--- src/rtl/paddle_input_ctrl_pkg.sv ---
// Paddle input controller: shared bit positions and command decode.
// Button and pad_info vectors are 4 bits, MSB = left side.
package paddle_pkg;

  localparam int PI_LMOVE = 3;
  localparam int PI_RMOVE = 2;
  localparam int PI_LUP   = 1;
  localparam int PI_RUP   = 0;

  localparam int BTN_LUP = 3;
  localparam int BTN_LDN = 2;
  localparam int BTN_RUP = 1;
  localparam int BTN_RDN = 0;

  typedef logic [3:0] pad_t;
  typedef logic [3:0] btn_t;

  // Up and down together cancel, so move = up ^ dn.
  function automatic pad_t pad_decode(input btn_t eff);
    pad_t p;
    p           = '0;
    p[PI_LMOVE] = eff[BTN_LUP] ^ eff[BTN_LDN];
    p[PI_LUP]   = eff[BTN_LUP] & ~eff[BTN_LDN];
    p[PI_RMOVE] = eff[BTN_RUP] ^ eff[BTN_RDN];
    p[PI_RUP]   = eff[BTN_RUP] & ~eff[BTN_RDN];
    return p;
  endfunction

endpackage

--- src/rtl/paddle_input_ctrl_if.sv ---
// Paddle input bundle: raw buttons and frame strobe in,
// per-frame paddle command and debounced levels out.
interface paddle_input_ctrl_if;
  import paddle_pkg::*;

  btn_t btn_raw;
  logic frame_tick;
  pad_t pad_info;
  btn_t btn_level;
  logic any_press;

  modport master (
    input  btn_raw, frame_tick,
    output pad_info, btn_level, any_press
  );

  modport slave (
    output btn_raw, frame_tick,
    input  pad_info, btn_level, any_press
  );
endinterface

--- src/rtl/paddle_input_ctrl_btn_debounce.sv ---
// One-bit 2-flop synchroniser plus hold-time debounce counter.
// rise is combinational: high on the clock the level flips 0->1.
module btn_debounce #(
  parameter int DEB_CYCLES = 400_000
) (
  input  logic clock,
  input  logic reset,
  input  logic raw,
  output logic level,
  output logic rise
);

  localparam int CW = (DEB_CYCLES > 1) ? $clog2(DEB_CYCLES) : 1;
  localparam logic [CW-1:0] LAST = CW'(DEB_CYCLES - 1);

  logic          s1;
  logic          s2;
  logic [CW-1:0] cnt;
  logic          done;

  assign done = (s2 != level) && (cnt == LAST);
  assign rise = done & s2;

  always_ff @(posedge clock) begin
    if (!reset) begin
      s1    <= 1'b0;
      s2    <= 1'b0;
      level <= 1'b0;
      cnt   <= '0;
    end else begin
      s1 <= raw;
      s2 <= s1;
      if (s2 == level) begin
        cnt <= '0;
      end else if (done) begin
        level <= s2;
        cnt   <= '0;
      end else begin
        cnt <= cnt + CW'(1);
      end
    end
  end

endmodule

--- src/rtl/paddle_input_ctrl.sv ---
// Debounces four paddle buttons, accumulates presses over a frame
// and publishes one decoded pad_info snapshot per frame_tick.
module paddle_input_ctrl
  import paddle_pkg::*;
#(
  parameter int DEB_CYCLES = 400_000
) (
  input  logic clock,
  input  logic reset,
  paddle_input_ctrl_if.master pad
);

  btn_t level;
  btn_t rise;
  btn_t sticky;
  btn_t eff;
  pad_t pad_q;
  logic any_q;

  for (genvar i = 0; i < 4; i++) begin : g_deb
    btn_debounce #(
      .DEB_CYCLES(DEB_CYCLES)
    ) u_deb (
      .clock(clock),
      .reset(reset),
      .raw  (pad.btn_raw[i]),
      .level(level[i]),
      .rise (rise[i])
    );
  end

  // Taps shorter than a frame survive via sticky until the next snapshot.
  assign eff = sticky | level;

  always_ff @(posedge clock) begin
    if (!reset) begin
      sticky <= '0;
      pad_q  <= '0;
      any_q  <= 1'b0;
    end else begin
      any_q <= |rise;
      if (pad.frame_tick) begin
        pad_q  <= pad_decode(eff);
        sticky <= level;
      end else begin
        sticky <= eff;
      end
    end
  end

  assign pad.pad_info  = pad_q;
  assign pad.btn_level = level;
  assign pad.any_press = any_q;

endmodule

--- src/flat_wrapper.sv ---
// flat-port wrapper written by rule: the top's interface ports become plain ports
module paddle_input_ctrl_flat import paddle_pkg::*;
#(
  parameter int DEB_CYCLES = 400_000
)
  (clock, reset, pad_btn_raw, pad_frame_tick, pad_pad_info, pad_btn_level, pad_any_press);
  paddle_input_ctrl_if pad_i ();
  input  logic clock;
  input  logic reset;
  input wire logic [$bits(pad_i.btn_raw)-1:0] pad_btn_raw;
  input wire logic [$bits(pad_i.frame_tick)-1:0] pad_frame_tick;
  output wire logic [$bits(pad_i.pad_info)-1:0] pad_pad_info;
  output wire logic [$bits(pad_i.btn_level)-1:0] pad_btn_level;
  output wire logic [$bits(pad_i.any_press)-1:0] pad_any_press;
  assign pad_i.btn_raw = pad_btn_raw;
  assign pad_i.frame_tick = pad_frame_tick;
  assign pad_pad_info = pad_i.pad_info;
  assign pad_btn_level = pad_i.btn_level;
  assign pad_any_press = pad_i.any_press;
  paddle_input_ctrl #(.DEB_CYCLES(DEB_CYCLES)) u_core (.clock(clock), .reset(reset), .pad(pad_i));
endmodule
--- config.mk ---
export PLATFORM = asap7
export DESIGN_NAME = paddle_input_ctrl_flat
export DESIGN_NICKNAME = d
export VERILOG_FILES = /design/src/rtl/paddle_input_ctrl_pkg.sv /design/src/rtl/paddle_input_ctrl_if.sv /design/src/rtl/paddle_input_ctrl_btn_debounce.sv /design/src/rtl/paddle_input_ctrl.sv /design/src/flat_wrapper.sv
export SDC_FILE = /design/constraint.sdc
export NUM_CORES = 1
export LEC_CHECK = 0
export BUFFER_PORTS_ARGS = -buffer_cell BUFx2_ASAP7_75t_R
export CORE_MARGIN = 2
export CORE_UTILIZATION = 48
export CORNER = BC
export DETAILED_ROUTE_END_ITERATION = 12
export PLACE_DENSITY = 0.69
export SLEW_MARGIN = 20
export SYNTH_ARGS = -nofsm -noshare
export SYNTH_HDL_FRONTEND = slang
export SYNTH_SLANG_ARGS = --single-unit
--- constraint.sdc ---
# times in ps, capacitances in fF
create_clock -name clock -period 210 [get_ports clock]
set_input_delay 31.5 -clock clock [delete_from_list [all_inputs] [get_ports clock]]
set_output_delay 31.5 -clock clock [all_outputs]
set_load 5 [all_outputs]
* Word level (Yosys, flattened, before mapping)
Cells that the tools add are included.
Cells by class: add/subtract/negate cells 4, multipliers 0, div/mod/pow operators 0, magnitude comparators 0, eq/ne operators 12, shifts and indexed selects 0, multiplexer cells 1, bitwise logic cells 16, reduce and logical (&&, ||, !) cells 13
Operators with widths (number):
- 19-bit by 1-bit adder with 19-bit output (second input constant) | 4
- 19-bit == test (second input constant) | 4
- 3-bit OR reduction | 4
- 2-bit AND reduction | 4
- 1-bit inverter | 7
- 1-bit AND | 6
- 1-bit == test | 4
- 1-bit logical AND | 4
- 4-bit 2-to-1 mux | 1
- 1-bit inequality test | 4
- 4-bit bitwise OR | 1
- 4-bit OR reduction | 1
- 1-bit XOR | 2
Word-level totals: register bits after elaboration 97, bits in latches 0, bits in writable memories 0, bits in read-only memories 0, input bits 7, output and inout bits 9, word-level logic and storage cells 65, memories kept 0

* Depth between registers and ports, before layout
Gate-level depths: netlist of run 1.
depth in word-level cells 4, depth in mapped cells 8, gate-level depth less buffers 5

* Hierarchy
A second synthesis of run 1 with hierarchy kept.
Second synthesis, totals: cells, all modules 524, area, all modules 70.582 µm²
By module, submodules not included:
- btn_debounce | times used 4, cells an instance 120, area an instance 16.271 µm², sequential area each 6.415 µm²
- paddle_input_ctrl | times used 1, cells an instance 44, area an instance 5.497 µm², sequential area each 2.624 µm²

* Worst setup path after synthesis of run 1
OpenSTA, ideal clock, no wires.
path type register to register, start register u_core.g_deb[0].u_deb.cnt[0], end register u_core.g_deb[0].u_deb.cnt[18], library setup time 15.0 ps, data arrival time 213.2 ps, required time 195.0 ps, path slack -18.2 ps, cell stages (with the launch flop) 8, buffers on the path 2, period minus slack after synthesis 228.2 ps, cells stage by stage DFFHQNx1 > OR5x1 > BUFx3 > OR5x1 > BUFx3 > OR4x1 > XOR2x2 > AND2x2
Between the ends: longest elaborated chain between the ends 3, elaborated cells between the ends (all ways) 4, classes of those cells 1 x add/sub; 1 x eq/ne; 2 x reduce/logical
Ends and longest elaborated chain:
- start: declaration | RTL line paddle_input_ctrl_btn_debounce.sv:18 | logic [CW-1:0] cnt;
- start signal: assignment | RTL line paddle_input_ctrl_btn_debounce.sv:39 | cnt <= cnt + CW'(1);
- parallel branches: the longest is 3 deep, another holds 19-bit by 1-bit adder with 19-bit output
Parallel ways; which one is timed is not known. A chain may end at the register's enable or synchronous reset.

* Final worst setup path of run 1
start register u_core.g_deb[3].u_deb.cnt[7], end register u_core.g_deb[3].u_deb.cnt[17]
Between the ends: longest elaborated chain between the ends 3, elaborated cells between the ends (all ways) 4, classes of those cells 1 x add/sub; 1 x eq/ne; 2 x reduce/logical
Ends and longest elaborated chain (RTL line):
- start: declaration | paddle_input_ctrl_btn_debounce.sv:18
- start signal: assignment | paddle_input_ctrl_btn_debounce.sv:39
- parallel branches: the longest is 3 deep, another holds 19-bit by 1-bit adder with 19-bit output
Parallel ways; which one is timed is not known.

==> results_dict.tcl, run 1 <==
set metrics [dict create \
    outcome "finished clean" \
    clk_path_buf_depth 2 \
    crit_arrival_ps 241 \
    slowest_stage "DFFHQNx1" \
    timing.fmax_mhz 5010 \
    cts_buffers 9 \
    stdcell_count 596 \
    wl_per_cell_um 1.53 \
    gp_congestion 0.506 \
    io-pin-count 16 \
    drtIter0Drc 70 \
    syn_nets 450 \
    drc 0 \
    power.density_mw_per_mm2 16800 \
    die_w_um 15.4 \
    layout.nets 516 \
    yosys.area.top_type "DFFHQNx1" \
    yosys.area_share.simple_pct 34.7 \
    synth_flop_cell "DFFHQNx1" \
    async_flop_share_pct 0 \
    cp-start-kind "flop" \
    cts_tree "built" \
    clk_latency_ps 49 \
    yosysWarningCount 1 \
    dieHeight_um 15.4 \
    grt_pass1_wl_um 1560 \
    worst_pin_slew_ps 63.0 \
    synth_seq_area_share_pct 45.7 \
    postCtsSetupBuffers 0 \
    period_share_pct 95.1 \
    skew_ps 3.19 \
    yosysUniqueCellTypes 27 \
    post_cts_resized 0 \
    vdd_drop_max_mv 11.4 \
    synth_compound_area_share_pct 6.92 \
    ys_seq_elements 97 \
    p_total_uw 1190 \
    cts_htree_levels 3 \
    grt_pass1_vias 3690 \
    synth.avg_cell_area_um2 0.140 \
    path_delay_family "simple AND/OR/NAND/NOR gates" \
    rsz0062_at_grt "false" \
    grt_use_total_pct 5.01 \
    crit_type "reg2reg" \
    drive_above_1_share_pct 36.2 \
    first_pass_iters 2 \
    core.rowCount 41 \
    path_common_cell "OR5x1" \
    clk_pin_slew_ps 20 \
    drt-total-wl_um 914 \
    setup_violations 0 \
    cp.buffers_inverters 0 \
    slew_viol_final 0 \
    maxSlewHeadroom_pct 80.3 \
    n_antenna_cell 0 \
    finalHoldViolations 0 \
    synthToLayoutAreaGrowth_pct 14.7 \
    synth_comb_area_leader "simple AND/OR/NAND/NOR gates" \
    synth_fa_ha_area_share_pct 0 \
    root_buffer "BUFx4" \
    synthXorXnorAreaFrac_pct 7.25 \
    numPortBuffers 15 \
    place_inst 575 \
    grt_max_degree 20 \
    num_vias 3833 \
    syn_inst 443 \
    end_kind "flop" \
    critPathRequiredTime_ps 251 \
    dp_hpwl_um 684 \
    grt_overflow_total 0 \
    vias_per_cell 6.43 \
    fp.coreArea_um2 125 \
    die-area_um2 236 \
    yosys-top-cells-count "97 x DFFHQNx1, 51 x AND3x1, 45 x NAND2x1" \
    yosys.cell_count.top_type "DFFHQNx1" \
    synth_area_um2 61.9 \
    fin_crit_ps 200 \
    max_stage_delay_ps 49 \
    numClockSinks 97 \
    synth_top_cell_area_share_pct 45.7 \
    drv_cap 0 \
    crit_path_max_fanout 6 \
    initial_core_util_pct 49.6 \
    ys_top_cells_by_area "DFFHQNx1 46%, AND3x1 7.2%, NAND2x1 6.4%" \
    p_leak_uw 0.0484 \
    final_antenna_net_count 0 \
    hold_class "in2reg" \
    cp_cell_sequence "OR5x1 > OR3x2 > OR5x1 > XNOR2x2 > AND2x2" \
]
final timing paths:
kind,startpoint,end,slack (ps),cells past startpoint
setup / recovery,u_core.g_deb[3].u_deb.cnt[7]$_SDFF_PP0_,u_core.g_deb[3].u_deb.cnt[17]$_SDFF_PP0_,10,5
hold / removal,pad_btn_raw[2],u_core.g_deb[2].u_deb.s1$_SDFF_PN0_,4,3
setup reg to reg,u_core.g_deb[3].u_deb.cnt[7]$_SDFF_PP0_,u_core.g_deb[3].u_deb.cnt[17]$_SDFF_PP0_,10,5
hold reg to reg,u_core.g_deb[3].u_deb.s1$_SDFF_PN0_,u_core.g_deb[3].u_deb.s2$_SDFF_PN0_,32,1
flip-flops by register name (all words and copies together) (netlist names):
| name | flops |
|---|---|
| u_core.pad.any_press | 1 |
| u_core.sticky | 4 |
| u_core.g_deb.u_deb.level | 4 |
| u_core.pad.pad_info | 4 |
| u_core.g_deb.u_deb.cnt | 76 |
| u_core.g_deb.u_deb.s2 | 4 |
| u_core.g_deb.u_deb.s1 | 4 |
where the power goes:
| group | total [uW] | switching [uW] | internal, uW | leakage [uW] |
|---|---|---|---|---|
| registers | 699 | 2.81 | 696 | 0.0160 |
| clock network | 459 | 226 | 233 | 0.00163 |
| logic | 36.7 | 19.6 | 17.1 | 0.0307 |
| total | 1190 | 248 | 946 | 0.0484 |
routing by layer:
layer / global-route usage (%) / vias up / wire, um
M5: 2.01 / 0 / 23
M7: 0 / - / 0
M2: 11.4 / 2077 / 404
M4: 1.57 / 21 / 45
M3: 9.52 / 96 / 440
M6: 0 / 0 / 0
M1: - / 1639 / -
worst register-to-register path: stages, from the launching register on:
cell and delay [ps]:
DFFHQNx1 49, OR5x1 35, OR3x2 32, OR5x1 39, XNOR2x2 24, AND2x2 14
layout make-up:
class | instances | area (um^2)
sequential | 97 | 28.3
clock buffer | 16 | 2.00
timing repair buffer | 76 | 6.47
tap | 82 | 2.39
inverter | 31 | 1.36
fill | 651 | 53.9
multi-input combinational | 294 | 30.5
cell usage in the layout, fill, tap and decap left out, drive strengths merged:
cell type,count
NOR2,13
AOI221,1
INV,31
BUF,92
AOI21,2
AND3,55
OR3,29
OR4,22
AND2,29
NOR3,3
AND5,5
XNOR2,10
NAND2,45
XOR2,18
OAI21,19
OA211,8
OR5,10
AO21,1
AND4,2
OR2,16
OA21,6
DFFHQN,97
cells by family after synthesis:
kind of cell	after synthesis
buffers and inverters	52
and+or+nand+nor	229
xor gates and xnor gates	28
DFF	97
AOI/OAI and AO/OA	37
stage by stage:
stage          setup TNS, ps  area (um^2)  hold slack, ps  util [%]  worst slack [ps]
2_1_floorplan           -189         62.2            32.8         -             -13.6
3_3_place_gp               0         68.6            33.0      54.9              8.62
3_5_place_dp               0         68.6            33.3      54.9              7.43
4_1_cts                    0         71.0            2.51      56.8              11.2
5_1_grt                    0         71.0           0.728      56.8              6.37
6_report                   0         71.0            3.84      56.8              10.2
what timing repair did:
| action | 4_1_cts | 5_1_grt |
|---|---|---|
| endpoints found under the hold margin | 5 | 0 |
| hold buffers | 5 | 0 |
| setup endpoints to repair | 0 | 0 |
No activity file was read; power rests on OpenSTA's default activity.
==> run 2, diff against run 1 <==
--- a/config.mk
+++ b/config.mk
@@ -9,6 +9,7 @@
 export CORE_MARGIN = 2
 export CORE_UTILIZATION = 48
 export CORNER = BC
+export CTS_BUF_LIST = BUFx4_ASAP7_75t_R BUFx8_ASAP7_75t_R
 export DETAILED_ROUTE_END_ITERATION = 12
 export PLACE_DENSITY = 0.69
 export SLEW_MARGIN = 20
==> run 2 against run 1 <==
Compared with the run above: largest power group unchanged; highest routed layer unchanged; core utilization decreased by 0.28 points; design area decreased by 0.49%; wire length fell by 0.22%; combinational power barely moved; clock power shrank 13%; critical path depth unchanged.
==> results_dict.tcl, run 2 (synthesis results as in run 1) <==
set metrics [dict create \
    power.density_mw_per_mm2 16000 \
    first_pass_iters 2 \
    largest_reg_flops 76 \
    clk_path_buf_depth 2 \
    worst_pin_slew_ps 61.2 \
    initial_core_util_pct 49.6 \
    slew_viol_final 0 \
    drv_cap 0 \
    layout.nets 516 \
    finalHoldViolations 0 \
    cts_htree_levels 3 \
    gp_congestion 0.506 \
    p_int_uw 885 \
    skew_ps 3.01 \
    pwr-share-comb_pct 3.2 \
    n_antenna_cell 0 \
    die_w_um 15.4 \
    die-area_um2 236 \
    critPathRequiredTime_ps 251 \
    setup_tns_ps 0 \
    grt_pass1_wl_um 1560 \
    hold_class "in2reg" \
    io-pin-count 16 \
    reg2reg_setup_slack_ps 10 \
    grt_pass1_vias 3700 \
    min_to "u_core.g_deb[2].u_deb.s1$_SDFF_PN0_" \
    post_cts_resized 0 \
    rsz0062_at_grt "false" \
    final_core_util_pct 56.6 \
    clk_latency_ps 48 \
    crit_path_max_fanout 6 \
    setup_violations 0 \
    numClockSinks 97 \
    p_leak_uw 0.0480 \
    postCtsSetupBuffers 0 \
    num_vias 3834 \
    numPortBuffers 15 \
    final_antenna_net_count 0 \
    switching_share_pct 21.9 \
    fin_crit_ps 200 \
    cts_buffers 9 \
    rr_startpoint "u_core.g_deb[3].u_deb.cnt[7]$_SDFF_PP0_" \
    drtIter0Drc 58 \
    grt_overflow_total 0 \
    period_share_pct 95.1 \
    root_buffer "BUFx4" \
    clk_pin_slew_ps 20 \
    grt_use_total_pct 4.99 \
    outcome "finished clean" \
    crit_type "reg2reg" \
    dieHeight_um 15.4 \
    hold_start "pad_btn_raw[2]" \
    mostFrequentLayoutCell "DFFHQNx1" \
    drive_above_1_share_pct 36.2 \
    hold_depth 3 \
    clkPwrFrac_pct 35.1 \
    timing.fmax_mhz 5000 \
    timing.rr.end "u_core.g_deb[3].u_deb.cnt[17]$_SDFF_PP0_" \
    synthToLayoutAreaGrowth_pct 14.1 \
    fp.coreArea_um2 125 \
    regMostFlops "u_core.g_deb.u_deb.cnt" \
    drt-total-wl_um 912 \
    maxSlewHeadroom_pct 80.9 \
    vdd_drop_max_mv 7.53 \
    crit_arrival_ps 241 \
    end_kind "flop" \
    grt_max_degree 20 \
    r2r_cells 5 \
    seqPwrFrac_pct 61.6 \
    drc 0 \
    core.rowCount 41 \
    vias_per_cell 6.43 \
    cts_tree "built" \
    cp-start-kind "flop" \
    mostFrequentLayoutCells "96 x DFFHQNx1, 54 x BUFx3, 50 x AND3x1" \
    power.net_switching_uw 248 \
    wl_per_cell_um 1.53 \
    dp_hpwl_um 684 \
]
-- run 2: cell types whose count changed in the layout (fill, tap and decap cells not counted), sizes merged --
cell	previous run	this run
BUF	92	89
INV	31	34
-- run 2: layout make-up --
cell class | count | area, um^2
fillers | 660 | 54.3
multi-input cells | 294 | 30.5
flip-flops and latches | 97 | 28.3
repair buffers | 76 | 6.47
well taps | 82 | 2.39
clock buffers | 13 | 1.47
inverters | 31 | 1.36
clock inverters | 3 | 0.175
-- run 2: critical path, cell delays in order (launching register included) --
cell	delay [ps]
DFFHQNx1	49
OR5x1	35
OR3x2	32
OR5x1	39
XNOR2x2	24
AND2x2	14
-- run 2: how the worst max path moves through the flow --
| stage | startpoint | end | slack (ps) | cells after the start |
|---|---|---|---|---|
| 2_1_floorplan | u_core.g_deb[0].u_deb.cnt[0]$_SDFF_PP0_ | u_core.g_deb[0].u_deb.cnt[18]$_SDFF_PP0_ | -14 | 7 |
| 3_3_place_gp | u_core.g_deb[0].u_deb.cnt[0]$_SDFF_PP0_ | u_core.g_deb[0].u_deb.cnt[18]$_SDFF_PP0_ | 9 | 5 |
| 3_5_place_dp | u_core.g_deb[0].u_deb.cnt[0]$_SDFF_PP0_ | u_core.g_deb[0].u_deb.cnt[11]$_SDFF_PP0_ | 7 | 5 |
| 4_1_cts | u_core.g_deb[3].u_deb.cnt[7]$_SDFF_PP0_ | u_core.g_deb[3].u_deb.cnt[17]$_SDFF_PP0_ | 11 | 5 |
| 5_1_grt | u_core.g_deb[1].u_deb.cnt[4]$_SDFF_PP0_ | u_core.g_deb[1].u_deb.cnt[0]$_SDFF_PP0_ | 6 | 5 |
| 6_report | u_core.g_deb[3].u_deb.cnt[7]$_SDFF_PP0_ | u_core.g_deb[3].u_deb.cnt[17]$_SDFF_PP0_ | 10 | 5 |
-- run 2: metrics by stage --
stage	power (uW)	hold WS, ps	cells	cell area (um^2)	setup WS (ps)
2_1_floorplan	754	32.8	443	62.2	-13.6
3_3_place_gp	761	33.0	575	68.6	8.62
3_5_place_dp	762	33.3	575	68.6	7.43
4_1_cts	1140	2.62	596	70.7	11.1
5_1_grt	1160	1.00	596	70.7	6.05
6_report	1130	3.96	596	70.7	10.2
-- run 2: power by group through the flow --
stage,sequential (uW),combinational [uW],clock [uW]
floorplan,727,26.6,0
global placement,726,34.8,0
detailed placement,727,35.0,0
CTS,699,37.2,403
global route,698,38.6,425
finish,699,36.7,398
-- run 2: per-layer routing --
metal	global-route usage, %	part of all wire (%)	up-vias	wire length (um)
M6	0	0	0	0
M3	9.52	48	103	439
M4	1.52	5.2	22	47
M1	-	-	1639	-
M5	1.96	2.4	0	22
M7	0	0	-	0
M2	11.4	44	2070	403
-- run 2: timing repair --
action | in CTS | in global routing
hold endpoints to repair | 5 | 0
hold buffers | 5 | 0
endpoints found under the setup margin | 0 | 0
==> run 3, diff against run 2 <==
==> constraint.sdc (replaced) <==
# times in ps, capacitances in fF
create_clock -name clock -period 180 [get_ports clock]
set_input_delay 27 -clock clock [delete_from_list [all_inputs] [get_ports clock]]
set_output_delay 27 -clock clock [all_outputs]
set_load 5 [all_outputs]
==> run 3 against run 2 <==
Compared with the run above: the run now ends with negative setup slack unresolved; design area rose by 9.6%; sequential power increased by 16%; sequential cell count unchanged; wire length up 11%; clock power increased by 12%; count of clock-buffer cells in the layout down 3; critical path depth unchanged; setup slack worse by 29 ps; die area unchanged; power up 16%; fmax grew 0.32%; critical path type unchanged; critical endpoint is now u_core.g_deb[0].u_deb.cnt[18]$_SDFF_PP0_; largest power group unchanged; highest routed layer unchanged.
==> results_dict.tcl, run 3 (synthesis results as in run 1) <==
set metrics [dict create \
    largest_reg_flops 76 \
    clk_path_buf_depth 2 \
    violations "negative setup slack" \
    setup_violations 56 \
    p_leak_uw 0.0588 \
    grt_max_degree 19 \
    crit_path_max_fanout 6 \
    drt-total-wl_um 1010 \
    hold_class "in2reg" \
    initial_core_util_pct 49.6 \
    maxSlewHeadroom_pct 80.6 \
    final_antenna_net_count 0 \
    numPortBuffers 15 \
    timing.final.ws_setup_ps -19.2 \
    dieHeight_um 15.4 \
    die-area_um2 236 \
    power.density_mw_per_mm2 16900 \
    crit_arrival_ps 240 \
    slowest_stage "OR5x2" \
    cp-start-kind "flop" \
    gp_congestion 0.533 \
    place_ws_ps -31.6 \
    slew_viol_final 0 \
    drc 0 \
    drive_above_1_share_pct 44.8 \
    fp.coreArea_um2 125 \
    vias_per_cell 6.33 \
    skew_ps 3.50 \
    clk_latency_ps 49 \
    grt_pass1_vias 4010 \
    fillers 639 \
    mostFrequentLayoutCell "BUFx3" \
    drv_cap 0 \
    clk_pin_slew_ps 22 \
    die_w_um 15.4 \
    regMostFlops "u_core.g_deb.u_deb.cnt" \
    io-pin-count 16 \
    vdd_drop_max_mv 7.64 \
    layout.nets 580 \
    core.rowCount 41 \
    cts_tree "built" \
    dp_hpwl_um 727 \
    place_area_um2 72.8 \
    critPathRequiredTime_ps 221 \
    period_share_pct 111 \
    mostFrequentLayoutCells "105 x BUFx3, 95 x DFFHQNx1, 48 x AND3x1" \
    grt_pass1_wl_um 1700 \
    synthToLayoutAreaGrowth_pct 25.1 \
    n_antenna_cell 0 \
    cts_buffers 9 \
    cts_htree_levels 3 \
    grt_use_total_pct 5.40 \
    drtIter0Drc 90 \
    numClockSinks 97 \
    rsz0062_at_grt "true" \
    grt_overflow_total 0 \
    fin_area_um2 77.4 \
    crit_type "reg2reg" \
    max_stage_delay_ps 42 \
    p_total_uw 1310 \
    fin_crit_ps 199 \
    cp_cell_sequence "OR5x1 > OR5x2 > OR4x1 > XOR2x2 > AND2x2" \
    setup_tns_ps -386 \
    first_pass_iters 4 \
    num_vias 4177 \
    wl_per_cell_um 1.53 \
    outcome "finished with violations" \
    finalHoldViolations 0 \
    worst_pin_slew_ps 62.1 \
    timing.fmax_mhz 5020 \
    end_kind "flop" \
    root_buffer "BUFx4" \
]
-- run 3: cell count changes in the layout (fill, tap and decap cells not counted), sizes merged --
| cell | change |
|---|---|
| BUF | +60 |
| INV | +3 |
| NOR3 | +1 |
-- run 3: path summary, 6_finish.rpt --
path	endpoint	cells past startpoint	start	slack (ps)
setup / recovery	u_core.g_deb[0].u_deb.cnt[18]$_SDFF_PP0_	5	u_core.g_deb[0].u_deb.cnt[0]$_SDFF_PP0_	-19
hold / removal	u_core.g_deb[3].u_deb.s1$_SDFF_PN0_	2	reset	5
setup reg to reg	u_core.g_deb[0].u_deb.cnt[18]$_SDFF_PP0_	5	u_core.g_deb[0].u_deb.cnt[0]$_SDFF_PP0_	-19
hold reg to reg	u_core.g_deb[1].u_deb.s2$_SDFF_PN0_	1	u_core.g_deb[1].u_deb.s1$_SDFF_PN0_	33
-- run 3: what timing repair did --
item	CTS	global route
resized for setup	9	7
hold buffers	9	0
pin swaps	26	14
setup endpoints to repair	73	74
cloned	1	0
setup buffers	14	6
hold endpoints to repair	5	0
-- run 3: cell type report --
class                   instances  area, um^2  area share, %
inverters                      31        1.37           1.77
multi-input cells             295        31.4           40.6
flip-flops and latches         97        28.3           36.6
well taps                      82        2.39           3.09
clock inverters                 6       0.525          0.678
repair buffers                139        12.4           16.0
clock buffers                  10        1.02           1.32
-- run 3: metrics by stage --
stage,util (%),std cells,hold WS (ps)
after floorplan,-,443,29.2
after global placement,58.3,615,33.0
after detailed placement,58.3,615,33.1
after CTS,61.4,655,3.85
after global routing,62.0,660,3.47
final,62.0,660,4.64
-- run 3: layer usage --
metal | share of wire (%) | vias to the layer above | track usage, % | routed length, um
M1 | - | 1767 | - | -
M5 | 2.2 | 0 | 1.79 | 22
M2 | 42 | 2288 | 11.6 | 422
M4 | 5.4 | 20 | 1.81 | 54
M7 | 0 | - | 0 | 0
M6 | 0 | 0 | 0 | 0
M3 | 51 | 102 | 11.0 | 510
-- run 3: where the power goes --
group / switching, uW / total [uW] / internal [uW]
clock: 291 / 447 / 156
combinational: 25.6 / 50.6 / 24.9
sequential: 3.18 / 814 / 811
-- run 3: worst max-delay path, delay by kind of cell, from the launching register on --
family                    cells  cell delay, ps
and+or+nand+nor               4             124
DFF                           1              41
xor gates and xnor gates      1              25
